**src/rtl/tpfu_burst_feeder_if.sv**
```systemverilog
// tpfu_burst_feeder_if: upstream FIFO, FU stream and downstream FIFO
// signals of one burst feeder, grouped by the side that drives them.
interface tpfu_burst_feeder_if #(
  parameter int DATA_W = 16
);
  logic [DATA_W-1:0] in_data;
  logic              in_empty;
  logic              in_rd_en;
  logic [DATA_W-1:0] fu_din;
  logic              fu_valid;
  logic [DATA_W-1:0] fu_dout;
  logic              fu_dout_v;
  logic [DATA_W-1:0] out_data;
  logic              out_wr_en;
  logic              out_full;

  modport master (
    input  in_data, in_empty,
    input  fu_dout, fu_dout_v,
    input  out_full,
    output in_rd_en,
    output fu_din, fu_valid,
    output out_data, out_wr_en
  );

  modport slave (
    output in_data, in_empty,
    output fu_dout, fu_dout_v,
    output out_full,
    input  in_rd_en,
    input  fu_din, fu_valid,
    input  out_data, out_wr_en
  );
endinterface

```
**src/rtl/tpfu_burst_feeder.sv**
```systemverilog
// tpfu_burst_feeder: stages BURST_LEN words from an upstream FIFO,
// bursts them into a TP-FU and forwards the FU results downstream.
module tpfu_burst_feeder #(
  parameter int DATA_W    = 16,
  parameter int BURST_LEN = 4,
  parameter int RESULTS   = 2,
  parameter int TIMEOUT   = 64
) (
  input  logic                   clk,
  input  logic                   rst,
  tpfu_burst_feeder_if.master    bus,
  output logic                   busy,
  output logic                   timeout_err,
  output logic [15:0]            burst_cnt
);
  localparam int CW = $clog2(BURST_LEN + 1);
  localparam int IW = (BURST_LEN > 1) ? $clog2(BURST_LEN) : 1;
  localparam int RC = $clog2(RESULTS + 1);
  localparam int RI = (RESULTS > 1) ? $clog2(RESULTS) : 1;
  localparam int TW = $clog2(TIMEOUT);

  localparam logic [CW-1:0] BL_N     = CW'(BURST_LEN);
  localparam logic [CW-1:0] BL_LAST  = CW'(BURST_LEN - 1);
  localparam logic [RC-1:0] RES_LAST = RC'(RESULTS - 1);
  localparam logic [TW-1:0] TO_LAST  = TW'(TIMEOUT - 1);

  typedef enum logic [2:0] {
    IDLE, FILL, SEND, WAIT, DRAIN
  } state_t;

  state_t            state;
  logic [DATA_W-1:0] stage [1<<IW];
  logic [DATA_W-1:0] res   [1<<RI];
  logic [CW-1:0]     fill_cnt;
  logic [CW-1:0]     send_cnt;
  logic [RC-1:0]     res_cnt;
  logic [RC-1:0]     drain_cnt;
  logic [TW-1:0]     wait_cnt;

  assign bus.in_rd_en = (state == FILL) && !bus.in_empty;
  assign busy         = (state != IDLE);

  always_ff @(posedge clk) begin
    if (!rst) begin
      state         <= IDLE;
      fill_cnt      <= '0;
      send_cnt      <= '0;
      res_cnt       <= '0;
      drain_cnt     <= '0;
      wait_cnt      <= '0;
      bus.fu_valid  <= 1'b0;
      bus.fu_din    <= '0;
      bus.out_wr_en <= 1'b0;
      bus.out_data  <= '0;
      timeout_err   <= 1'b0;
      burst_cnt     <= '0;
    end else begin
      bus.out_wr_en <= 1'b0;
      bus.out_data  <= '0;
      unique case (state)
        IDLE: begin
          fill_cnt <= '0;
          if (!bus.in_empty) state <= FILL;
        end
        FILL: begin
          if (!bus.in_empty) begin
            stage[fill_cnt[IW-1:0]] <= bus.in_data;
            if (fill_cnt == BL_LAST) begin
              // first word goes out on the cycle after the last pop
              state        <= SEND;
              bus.fu_valid <= 1'b1;
              bus.fu_din   <= (fill_cnt == '0) ? bus.in_data : stage[0];
              send_cnt     <= CW'(1);
            end else begin
              fill_cnt <= fill_cnt + 1'b1;
            end
          end
        end
        SEND: begin
          if (send_cnt == BL_N) begin
            bus.fu_valid <= 1'b0;
            bus.fu_din   <= '0;
            state        <= WAIT;
            wait_cnt     <= '0;
            res_cnt      <= '0;
          end else begin
            bus.fu_din <= stage[send_cnt[IW-1:0]];
            send_cnt   <= send_cnt + 1'b1;
          end
        end
        WAIT: begin
          if (bus.fu_dout_v) begin
            res[res_cnt[RI-1:0]] <= bus.fu_dout;
            res_cnt              <= res_cnt + 1'b1;
          end
          if (bus.fu_dout_v && res_cnt == RES_LAST) begin
            state     <= DRAIN;
            drain_cnt <= '0;
          end else if (wait_cnt == TO_LAST) begin
            timeout_err <= 1'b1;
            state       <= DRAIN;
            drain_cnt   <= '0;
          end else begin
            wait_cnt <= wait_cnt + 1'b1;
          end
        end
        DRAIN: begin
          if (drain_cnt == res_cnt) begin
            state     <= IDLE;
            burst_cnt <= burst_cnt + 16'd1;
          end else if (!bus.out_full) begin
            bus.out_wr_en <= 1'b1;
            bus.out_data  <= res[drain_cnt[RI-1:0]];
            drain_cnt     <= drain_cnt + 1'b1;
          end
        end
        default: state <= IDLE;
      endcase
    end
  end
endmodule

```
**src/flat_wrapper.sv**
```systemverilog
// flat-port wrapper written by rule: the top's interface ports become plain ports
module tpfu_burst_feeder_flat 
#(
  parameter int DATA_W    = 16,
  parameter int BURST_LEN = 4,
  parameter int RESULTS   = 2,
  parameter int TIMEOUT   = 64
)
  (clk, rst, busy, timeout_err, burst_cnt, bus_in_data, bus_in_empty, bus_fu_dout, bus_fu_dout_v, bus_out_full, bus_in_rd_en, bus_fu_din, bus_fu_valid, bus_out_data, bus_out_wr_en);
  tpfu_burst_feeder_if #(.DATA_W(DATA_W)) bus_i ();
  input  logic clk;
  input  logic rst;
  output logic busy;
  output logic timeout_err;
  output logic [15:0] burst_cnt;
  input wire logic [$bits(bus_i.in_data)-1:0] bus_in_data;
  input wire logic [$bits(bus_i.in_empty)-1:0] bus_in_empty;
  input wire logic [$bits(bus_i.fu_dout)-1:0] bus_fu_dout;
  input wire logic [$bits(bus_i.fu_dout_v)-1:0] bus_fu_dout_v;
  input wire logic [$bits(bus_i.out_full)-1:0] bus_out_full;
  output wire logic [$bits(bus_i.in_rd_en)-1:0] bus_in_rd_en;
  output wire logic [$bits(bus_i.fu_din)-1:0] bus_fu_din;
  output wire logic [$bits(bus_i.fu_valid)-1:0] bus_fu_valid;
  output wire logic [$bits(bus_i.out_data)-1:0] bus_out_data;
  output wire logic [$bits(bus_i.out_wr_en)-1:0] bus_out_wr_en;
  assign bus_i.in_data = bus_in_data;
  assign bus_i.in_empty = bus_in_empty;
  assign bus_i.fu_dout = bus_fu_dout;
  assign bus_i.fu_dout_v = bus_fu_dout_v;
  assign bus_i.out_full = bus_out_full;
  assign bus_in_rd_en = bus_i.in_rd_en;
  assign bus_fu_din = bus_i.fu_din;
  assign bus_fu_valid = bus_i.fu_valid;
  assign bus_out_data = bus_i.out_data;
  assign bus_out_wr_en = bus_i.out_wr_en;
  tpfu_burst_feeder #(.DATA_W(DATA_W), .BURST_LEN(BURST_LEN), .RESULTS(RESULTS), .TIMEOUT(TIMEOUT)) u_core (.clk(clk), .rst(rst), .bus(bus_i), .busy(busy), .timeout_err(timeout_err), .burst_cnt(burst_cnt));
endmodule
```
**config.mk**
```make
export PLATFORM = asap7
export DESIGN_NAME = tpfu_burst_feeder_flat
export DESIGN_NICKNAME = d
export VERILOG_FILES = /design/src/rtl/tpfu_burst_feeder_if.sv /design/src/rtl/tpfu_burst_feeder.sv /design/src/flat_wrapper.sv
export SDC_FILE = /design/constraint.sdc
export NUM_CORES = 1
export LEC_CHECK = 0
export BUFFER_PORTS_ARGS = -buffer_cell BUFx2_ASAP7_75t_R
export CAP_MARGIN = 10
export CORE_ASPECT_RATIO = 1.75
export CORE_MARGIN = 1
export CORE_UTILIZATION = 45
export CORNER = BC
export DETAILED_ROUTE_END_ITERATION = 7
export GPL_ROUTABILITY_DRIVEN = 0
export GPL_TIMING_DRIVEN = 0
export PLACE_DENSITY = 0.66
export SKIP_LAST_GASP = 1
export SLEW_MARGIN = 20
export SYNTH_ARGS = -nofsm -noshare
export SYNTH_HDL_FRONTEND = slang
export SYNTH_SLANG_ARGS = --single-unit
```
**constraint.sdc**
```tcl
# times in ps, capacitances in fF
create_clock -name clk -period 221 [get_ports clk]
set_input_delay 33.15 -clock clk [delete_from_list [all_inputs] [get_ports clk]]
set_output_delay 33.15 -clock clk [all_outputs]
set_load 0.5 [all_outputs]
```
======== Word-level counts from Yosys, hierarchy flattened ========
Memory sizes are Yosys's and may differ from the RTL's. A register that Yosys moved wholly into a read port is not among the register bits.
Cells that the tools add are included.
word-level totals
  flip-flop bits (word level) ............. 54
  memory bits (writable) .................. 96
  input bits .............................. 37
  output and inout port bits .............. 53
  memories kept ........................... 2
memory list
  memory        words  width  read ports  clocked after memory_dff  wr ports  RTL line                 text
  u_core.stage  4      16     2           1                         1         tpfu_burst_feeder.sv:32  logic [DATA_W-1:0] stage [1<<IW];
  u_core.res    2      16     1           1                         1         tpfu_burst_feeder.sv:33  logic [DATA_W-1:0] res [1<<RI];
cells by class
  add/subtract/negate cells ............... 6
  equality and inequality tests ........... 22
  mux-type cells .......................... 47
  bitwise gates (word level) .............. 3
  reduce and logical (&&, ||, !) cells .... 22
operators with widths
  cell                                           number
  2-to-1 mux 16 bit                              4
  2-to-1 mux 3 bit                               12
  one-hot mux 16 bit (2 select lines)            1
  != test 2 bit, second input constant           10
  2-to-1 mux 6 bit                               3
  adder 16 x 1 -> 16 bit, second input constant  1
  2-to-1 mux 2 bit                               8
  AND reduction 4 bit                            4
  one-hot mux 3 bit (5 select lines)             1
  2-to-1 mux 1 bit                               12
  one-hot mux 3 bit (2 select lines)             2
  one-hot mux 6 bit (2 select lines)             1
  AND reduction 3 bit                            4
  == test 3 x 2 -> 1 bit, second input constant  3
  one-hot mux 2 bit (2 select lines)             2
  nonzero test 2 bit                             4
  adder 3 x 1 -> 3 bit, second input constant    2
  adder 6 x 1 -> 6 bit, second input constant    1
  == test 3 bit, second input constant           2
  == test 6 bit, second input constant           1
  logical NOT 3 bit                              2
  AND reduction 6 bit                            1
  adder 2 x 1 -> 2 bit, second input constant    2
  != test 2 x 1 -> 1 bit, second input constant  2
  other kinds (12)                               15

======== Logic depth before layout (Yosys ltp) ========
Gate-level depths: netlist of run 1.
  depth in word-level cells ............... 6
  gate-level depth with buffers ........... 8
  mapped depth without buffers ............ 5

======== Least setup slack after synthesis of run 1 ========
No wires, ideal clock.
  kind .................................... flip-flop to flip-flop
  start ................................... register u_core.res_cnt[1]
  end ..................................... register u_core.burst_cnt[14]
  library setup time ...................... 15.2 ps
  arrival ................................. 201.2 ps
  required time ........................... 205.8 ps
  setup slack ............................. 4.6 ps
  stages on the path, launching flop included .. 7
  period minus slack after synthesis ...... 216.4 ps
  path through ............................ DFFHQNx1 -> XOR2x2 -> OR5x2 -> BUFx6f -> OR5x1 -> NAND2x1 -> AND3x2
on the way
  word-level cells in the longest chain between the ends .. 2
RTL lines
  element                               RTL line                  text
  from (decl)                           tpfu_burst_feeder.sv:36   logic [RC-1:0] res_cnt;
  from (signal assigned)                tpfu_burst_feeder.sv:94   res_cnt <= res_cnt + 1'b1;
  == test 2 bit                         tpfu_burst_feeder.sv:108  if (drain_cnt == res_cnt) begin
  AND reduction 2 bit (no source line)  --
  to (signal assigned)                  tpfu_burst_feeder.sv:110  burst_cnt <= burst_cnt + 16'd1;
  to (decl)                             tpfu_burst_feeder.sv:14   output logic [15:0] burst_cnt
No other way between the ends.
A chain may end at the register's enable or synchronous reset.

======== Worst setup path in the final report of run 1 ========
  start ................................... register u_core.state[0]
  end ..................................... register u_core.burst_cnt[15]
on the way
  word-level cells in the longest chain between the ends .. 2
RTL lines
  element                               RTL line                 text
  from (decl)                           tpfu_burst_feeder.sv:31  state_t state;
  from (signal assigned)                tpfu_burst_feeder.sv:45  state <= IDLE;
  from (signal assigned)                tpfu_burst_feeder.sv:63  if (!bus.in_empty) state <= FILL;
  from (signal assigned)                tpfu_burst_feeder.sv:70  state <= SEND;
  == test 3 bit                         tpfu_burst_feeder.sv:60  unique case (state)
  AND reduction 2 bit (no source line)  --
No other way between the ends.

==> flow_metrics.tcl, run 1 <==
set metrics [dict create \
    hold_violations 0 \
    fin_crit_ps 217 \
    die_h_um 22.8 \
    grt_max_degree 17 \
    vias_per_cell 6.38 \
    yosys_warnings 1 \
    hp-class "input pin to register" \
    dr_wl_m3_mm 1.37 \
    seq_area_um2 49.0 \
    wire_per_inst_um 1.94 \
    finalNetCount 1100 \
    fp.coreArea_um2 243 \
    cp-start-kind "register" \
    synth_top_area_frac 0.442 \
    syn_area_per_cell_um2 0.126 \
    hpwl_mm 1.75 \
    wirelength_mm 2.38 \
    numPortBuffers 89 \
    synth_top_area_cell "DFFHQNx1" \
    post-place-ws_ps -6.47 \
    grt_pass1_wl_mm 3.75 \
    worstPathArrival_ps 272 \
    max-clock-path-buffers 2 \
    syn-num-nets 919 \
    grt_pass1_vias 7608 \
    drive_above_1_share 0.346 \
    drtIter0Drc 134 \
    worstMarginPinSlew_ps 58.0 \
    ys_ff_latch 168 \
    dr_total_vias 7829 \
    synth_comb_area_leader "simple AND/OR/NAND/NOR gates" \
    start_util 0.457 \
    cts_tree "done" \
    cts.clk_slew.worst_paths_ps 12 \
    ios 90 \
    worstSetupPathType "register to register" \
    multi_input_area_um2 52.8 \
    die_area_um2 316 \
    synth_compound_area_frac 0.224 \
    setup_violations 0 \
    post-synth-top-count-cell "DFFHQNx1" \
    outcome "finished clean" \
    die_x_um 13.9 \
    syn_inst 882 \
    utilization 0.549 \
    ant_nets 0 \
    synth_xor_area_frac 0.0179 \
    cts_buffers 17 \
    maxSlewHeadroom 0.819 \
    fmax_ghz 4.62 \
    wl_m2_um 815 \
    dpl.cell_count 1123 \
    synth_ff_type "DFFHQNx1" \
    hold_ws_ps 6.28 \
    clock_skew_ps 4.54 \
    ys_seq_area_frac 0.442 \
    num_antenna_cells 0 \
    fin_ws_ps 4.39 \
    rsz0062_at_grt "true" \
    nFillCells 1347 \
    synth-simple-area-share 0.233 \
    h-tree-depth 4 \
    synth_fa_ha_area_frac 0 \
    wl_m4_um 122 \
    power.density_mw_per_mm2 30400 \
    insertion_delay_ps 65 \
    grt.total_usage 0.0950 \
    layoutNonFillerInstCount 1227 \
    async_flop_share 0 \
    vdd_drop_max_uv 7050 \
    row_count 76 \
    cap_viol_max_count 0 \
    cts_sinks 168 \
    cts_root_buf "BUFx4" \
    synthToLayoutAreaGrowth_pct 20.2 \
    grt-ovfl-total 0 \
    first_pass_iters 4 \
    synth.area.top_cells "DFFHQNx1 (44%), AO21x1 (11%), NOR2x1 (8.3%)" \
    synth_commonest_cells "DFFHQNx1 (168), AO21x1 (135), INVx1 (116)" \
    fin_crit_sh 0.980 \
    synth_area_um2 111 \
    path_max_fanout 5 \
    end_kind "register" \
    drcViolationCount 0 \
    crit_required_ps 276 \
    power_leakage_nw 85.2 \
    synth.distinct_cells 35 \
    maxSlewViolCount 0 \
]
-- through the flow --
stage	total power (W)	TNS (ps)	instance area, um2
5_1_grt	0.00417	-1.34	133
3_5_place_dp	0.00292	-26.2	122
4_1_cts	0.00407	-0.488	133
3_3_place_gp	0.00292	-25.0	122
6_report	0.00406	0	133
2_1_floorplan	0.00275	0	111
-- layer usage --
layer  GRT usage  up-vias  part of all wire
M7             0        -                 0
M1             -     3276                 -
M6             0        0                 0
M5        0.0298        0             0.028
M3         0.233      290              0.58
M4        0.0224       69             0.051
M2         0.171     4194              0.34
-- placed cells by master (no fill, tap or decap), types with 7 or more instances in the layout --
master and instances:
AOI21x1 8, AO21x1 135, NOR2x1 105, INVx1 116, BUFx10 16, OR4x1 9, BUFx3 12, DFFHQNx1 167
OA21x2 21, AND2x2 18, OA211x2 66, XNOR2x2 7, OR3x1 13, NAND2x1 92, BUFx2 201, AND3x1 21
-- state kept, by name, indices dropped and copies added, names as in the netlist, named ones only --
signal and flops:
u_core.burst_cnt 16, u_core.bus.fu_din 16, u_core.bus.fu_valid 1, u_core.bus.out_data 16, u_core.bus.out_wr_en 1, u_core.drain_cnt 2
u_core.fill_cnt 3, u_core.res 32, u_core.res_cnt 2, u_core.send_cnt 3, u_core.stage 64, u_core.state 3
u_core.timeout_err 1, u_core.wait_cnt 6
-- worst max-delay path: stages (launching register included) --
cell	delay, ps
DFFHQNx1	41
BUFx6f	16
BUFx6f	13
NAND2x2	6
OR5x2	41
BUFx6f	16
OR5x1	37
XNOR2x2	22
AND2x2	14
-- what timing repair did --
action                                  CTS  global route
setup buffers                             4             5
endpoints found under the setup margin    3            15
hold endpoints to repair                 96             0
resized for setup                         9             4
pin swaps                                 1             4
hold buffers                             65             0
-- worst paths after layout --
path	from	end	slack, ps	cells past startpoint
max reg2reg	u_core.state[0]	u_core.burst_cnt[15]	4	8
max	u_core.state[0]	u_core.burst_cnt[15]	4	8
min	bus_out_full	u_core.drain_cnt[1]	6	4
min reg2reg	u_core.res[1][14]	u_core.res[1][14]	45	2
-- report_power, final --
| group | total, W | switching [W] | internal, W |
|---|---|---|---|
| registers | 0.00179 | 0.000209 | 0.00158 |
| clock network | 0.00112 | 0.000430 | 0.000689 |
| logic | 0.00115 | 0.000484 | 0.000663 |
-- cell type report --
cell class | count | area share
multi-input combinational | 543 | 0.396
sequential | 168 | 0.368
timing repair buffer | 163 | 0.0911
clock buffer | 28 | 0.0410
inverter | 117 | 0.0387
tap | 152 | 0.0332
buffer | 53 | 0.0311
clock inverter | 3 | 0.00164
-- cell families after synthesis --
| kind of cell | Yosys count |
|---|---|
| AND/OR/NAND/NOR | 285 |
| AO/OA/AOI/OAI | 246 |
| buffers and inverters | 171 |
| flip-flops | 168 |
| XOR/XNOR | 12 |
(Power assumes the default switching activity.)
==> run 2: changes to the inputs <==
--- a/config.mk
+++ b/config.mk
@@ -14,7 +14,7 @@
 export DETAILED_ROUTE_END_ITERATION = 7
 export GPL_ROUTABILITY_DRIVEN = 0
 export GPL_TIMING_DRIVEN = 0
-export PLACE_DENSITY = 0.66
+export PLACE_DENSITY = 0.63
 export SKIP_LAST_GASP = 1
 export SLEW_MARGIN = 20
 export SYNTH_ARGS = -nofsm -noshare
==> constraint.sdc (replaced) <==
# times in ps, capacitances in fF
create_clock -name clk -period 260 [get_ports clk]
set_input_delay 39 -clock clk [delete_from_list [all_inputs] [get_ports clk]]
set_output_delay 39 -clock clk [all_outputs]
set_load 0.5 [all_outputs]
==> run 2 against run 1 <==
- die area stayed put
- setup slack improved by 8.6 ps
- sequential share of layout area up 0.52 points
- critical path depth is 2 lower
- total power fell by 16%
- clock power fell by 16%
- sequential power down 15%
- final cell count is 1.5% lower
==> flow_metrics.tcl, run 2 (synthesized netlist as in run 1, its figures left out) <==
set metrics [dict create \
    outcome "finished clean" \
    cts_setup_buffers 0 \
    die_h_um 22.8 \
    hpwl_mm 1.76 \
    worstMarginPinSlew_ps 56.9 \
    fin_crit_ps 247 \
    numPortBuffers 89 \
    power.density_mw_per_mm2 26000 \
    finalNetCount 1081 \
    hold_end "u_core.stage[0][8]" \
    crit_slowest_cell "DFFHQNx1" \
    hp-class "input pin to register" \
    layout_common_cells "BUFx2 (192), DFFHQNx1 (168), AO21x1 (135), INVx1 (116), NOR2x1 (105)" \
    ant_nets 0 \
    cts_buffers 17 \
    cts_sinks 168 \
    wirelength_mm 2.33 \
    worstSetupPathType "register to output pin" \
    fin_crit_sh 0.950 \
    hold_violations 0 \
    wl_m4_um 107 \
    max-clock-path-buffers 2 \
    largest_register_ff_count 64 \
    power_leakage_nw 82.9 \
    first_pass_iters 4 \
    wl_m2_um 812 \
    dr_wl_m3_mm 1.35 \
    grt_max_degree 17 \
    ios 90 \
    drcViolationCount 0 \
    hold_ws_ps 3.51 \
    cap_viol_max_count 0 \
    vias_per_cell 6.44 \
    post-place-ws_ps 32.6 \
    cts_root_buf "BUFx4" \
    fin_tns_setup_ps 0 \
    end_kind "output pin" \
    maxSlewViolCount 0 \
    drive_above_1_share 0.332 \
    grt-ovfl-total 0 \
    ff2ff_path_depth 6 \
    worstPathArrival_ps 208 \
    layout_commonest_cell "BUFx2" \
    crit_chain "BUFx6f > INVx2 > AND3x1 > BUFx3 > AND2x2 > BUFx2" \
    reg2reg_setup_slack_ps 34 \
    fin_ws_ps 13.0 \
    crit_required_ps 221 \
    start_util 0.457 \
    fp.coreArea_um2 243 \
    maxSlewHeadroom 0.822 \
    nFillCells 1335 \
    insertion_delay_ps 65 \
    cp-startpoint "u_core.state[0]" \
    hp-start "bus_in_data[8]" \
    drtIter0Drc 137 \
    top_layer_used "M5" \
    num_antenna_cells 0 \
    clock_skew_ps 4.64 \
    rsz0062_at_grt "false" \
    cp-start-kind "register" \
    setup_violations 0 \
    holdPathStages 3 \
    grt_pass1_wl_mm 3.70 \
    wire_per_inst_um 1.93 \
    die_area_um2 316 \
    die_x_um 13.9 \
    dr_total_vias 7785 \
    fmax_ghz 4.05 \
    h-tree-depth 4 \
    reg2reg_from "u_core.res_cnt[1]" \
    cpPeakStageDelay_ps 40 \
    reg2reg_to "u_core.burst_cnt[14]" \
    synthToLayoutAreaGrowth_pct 18.5 \
    cts_tree "done" \
    path_max_fanout 10 \
    cts.clk_slew.worst_paths_ps 15 \
    vdd_drop_max_uv 7270 \
    grt.total_usage 0.0938 \
    grt_pass1_vias 7521 \
    row_count 76 \
]
==> run 2: routing by layer <==
metal | GRT usage | vias up
M3 | 0.229 | 268
M7 | 0 | -
M4 | 0.0221 | 61
M1 | - | 3236
M6 | 0 | 0
M5 | 0.0296 | 0
M2 | 0.169 | 4220
==> run 2: power breakdown <==
| group | switching (W) | internal (W) |
|---|---|---|
| Combinational | 0.000400 | 0.000549 |
| Clock | 0.000368 | 0.000574 |
| Sequential | 0.000180 | 0.00134 |
| Total | 0.000948 | 0.00247 |
==> run 2: cell type report <==
cell class                      instances  area [um2]  area share
Multi-Input combinational cell        543        52.6       0.401
Inverter                              117        5.13      0.0390
Tap cell                              152        4.43      0.0337
Clock buffer                           28        5.39      0.0410
Timing Repair Buffer                  143        10.4      0.0793
Clock inverter                          3       0.219     0.00166
Buffer                                 54        4.20      0.0319
Sequential cell                       168        49.0       0.373
==> run 2: metrics by stage <==
step                 util  power [W]  cell area (um2)  cells
floorplan               -    0.00234              111    882
detailed placement  0.502    0.00249              122   1123
global placement    0.502    0.00248              122   1123
CTS                 0.539    0.00342              131   1199
global route        0.542    0.00352              131   1208
finish              0.542    0.00341              131   1208
==> run 2: critical path, delay by kind of cell, from the launching register on <==
kind	cells	cell delay (ps)
simple gates	2	37
buf+inv	4	64
flops	1	40
==> run 2: how the worst max path moves through the flow <==
stage | endpoint | slack (ps)
after floorplan | u_core.burst_cnt[14] | 44
after global placement | u_core.burst_cnt[14] | 32
after detailed placement | u_core.burst_cnt[14] | 33
after CTS | bus_in_rd_en | 7
after global routing | bus_in_rd_en | 2
final | bus_in_rd_en | 13
==> run 2: repair_timing <==
item / in CTS / in global routing
hold buffers: 45 / 9
resized for setup: 0 / 2
endpoints found under the setup margin: 0 / 1
hold endpoints to repair: 96 / 10
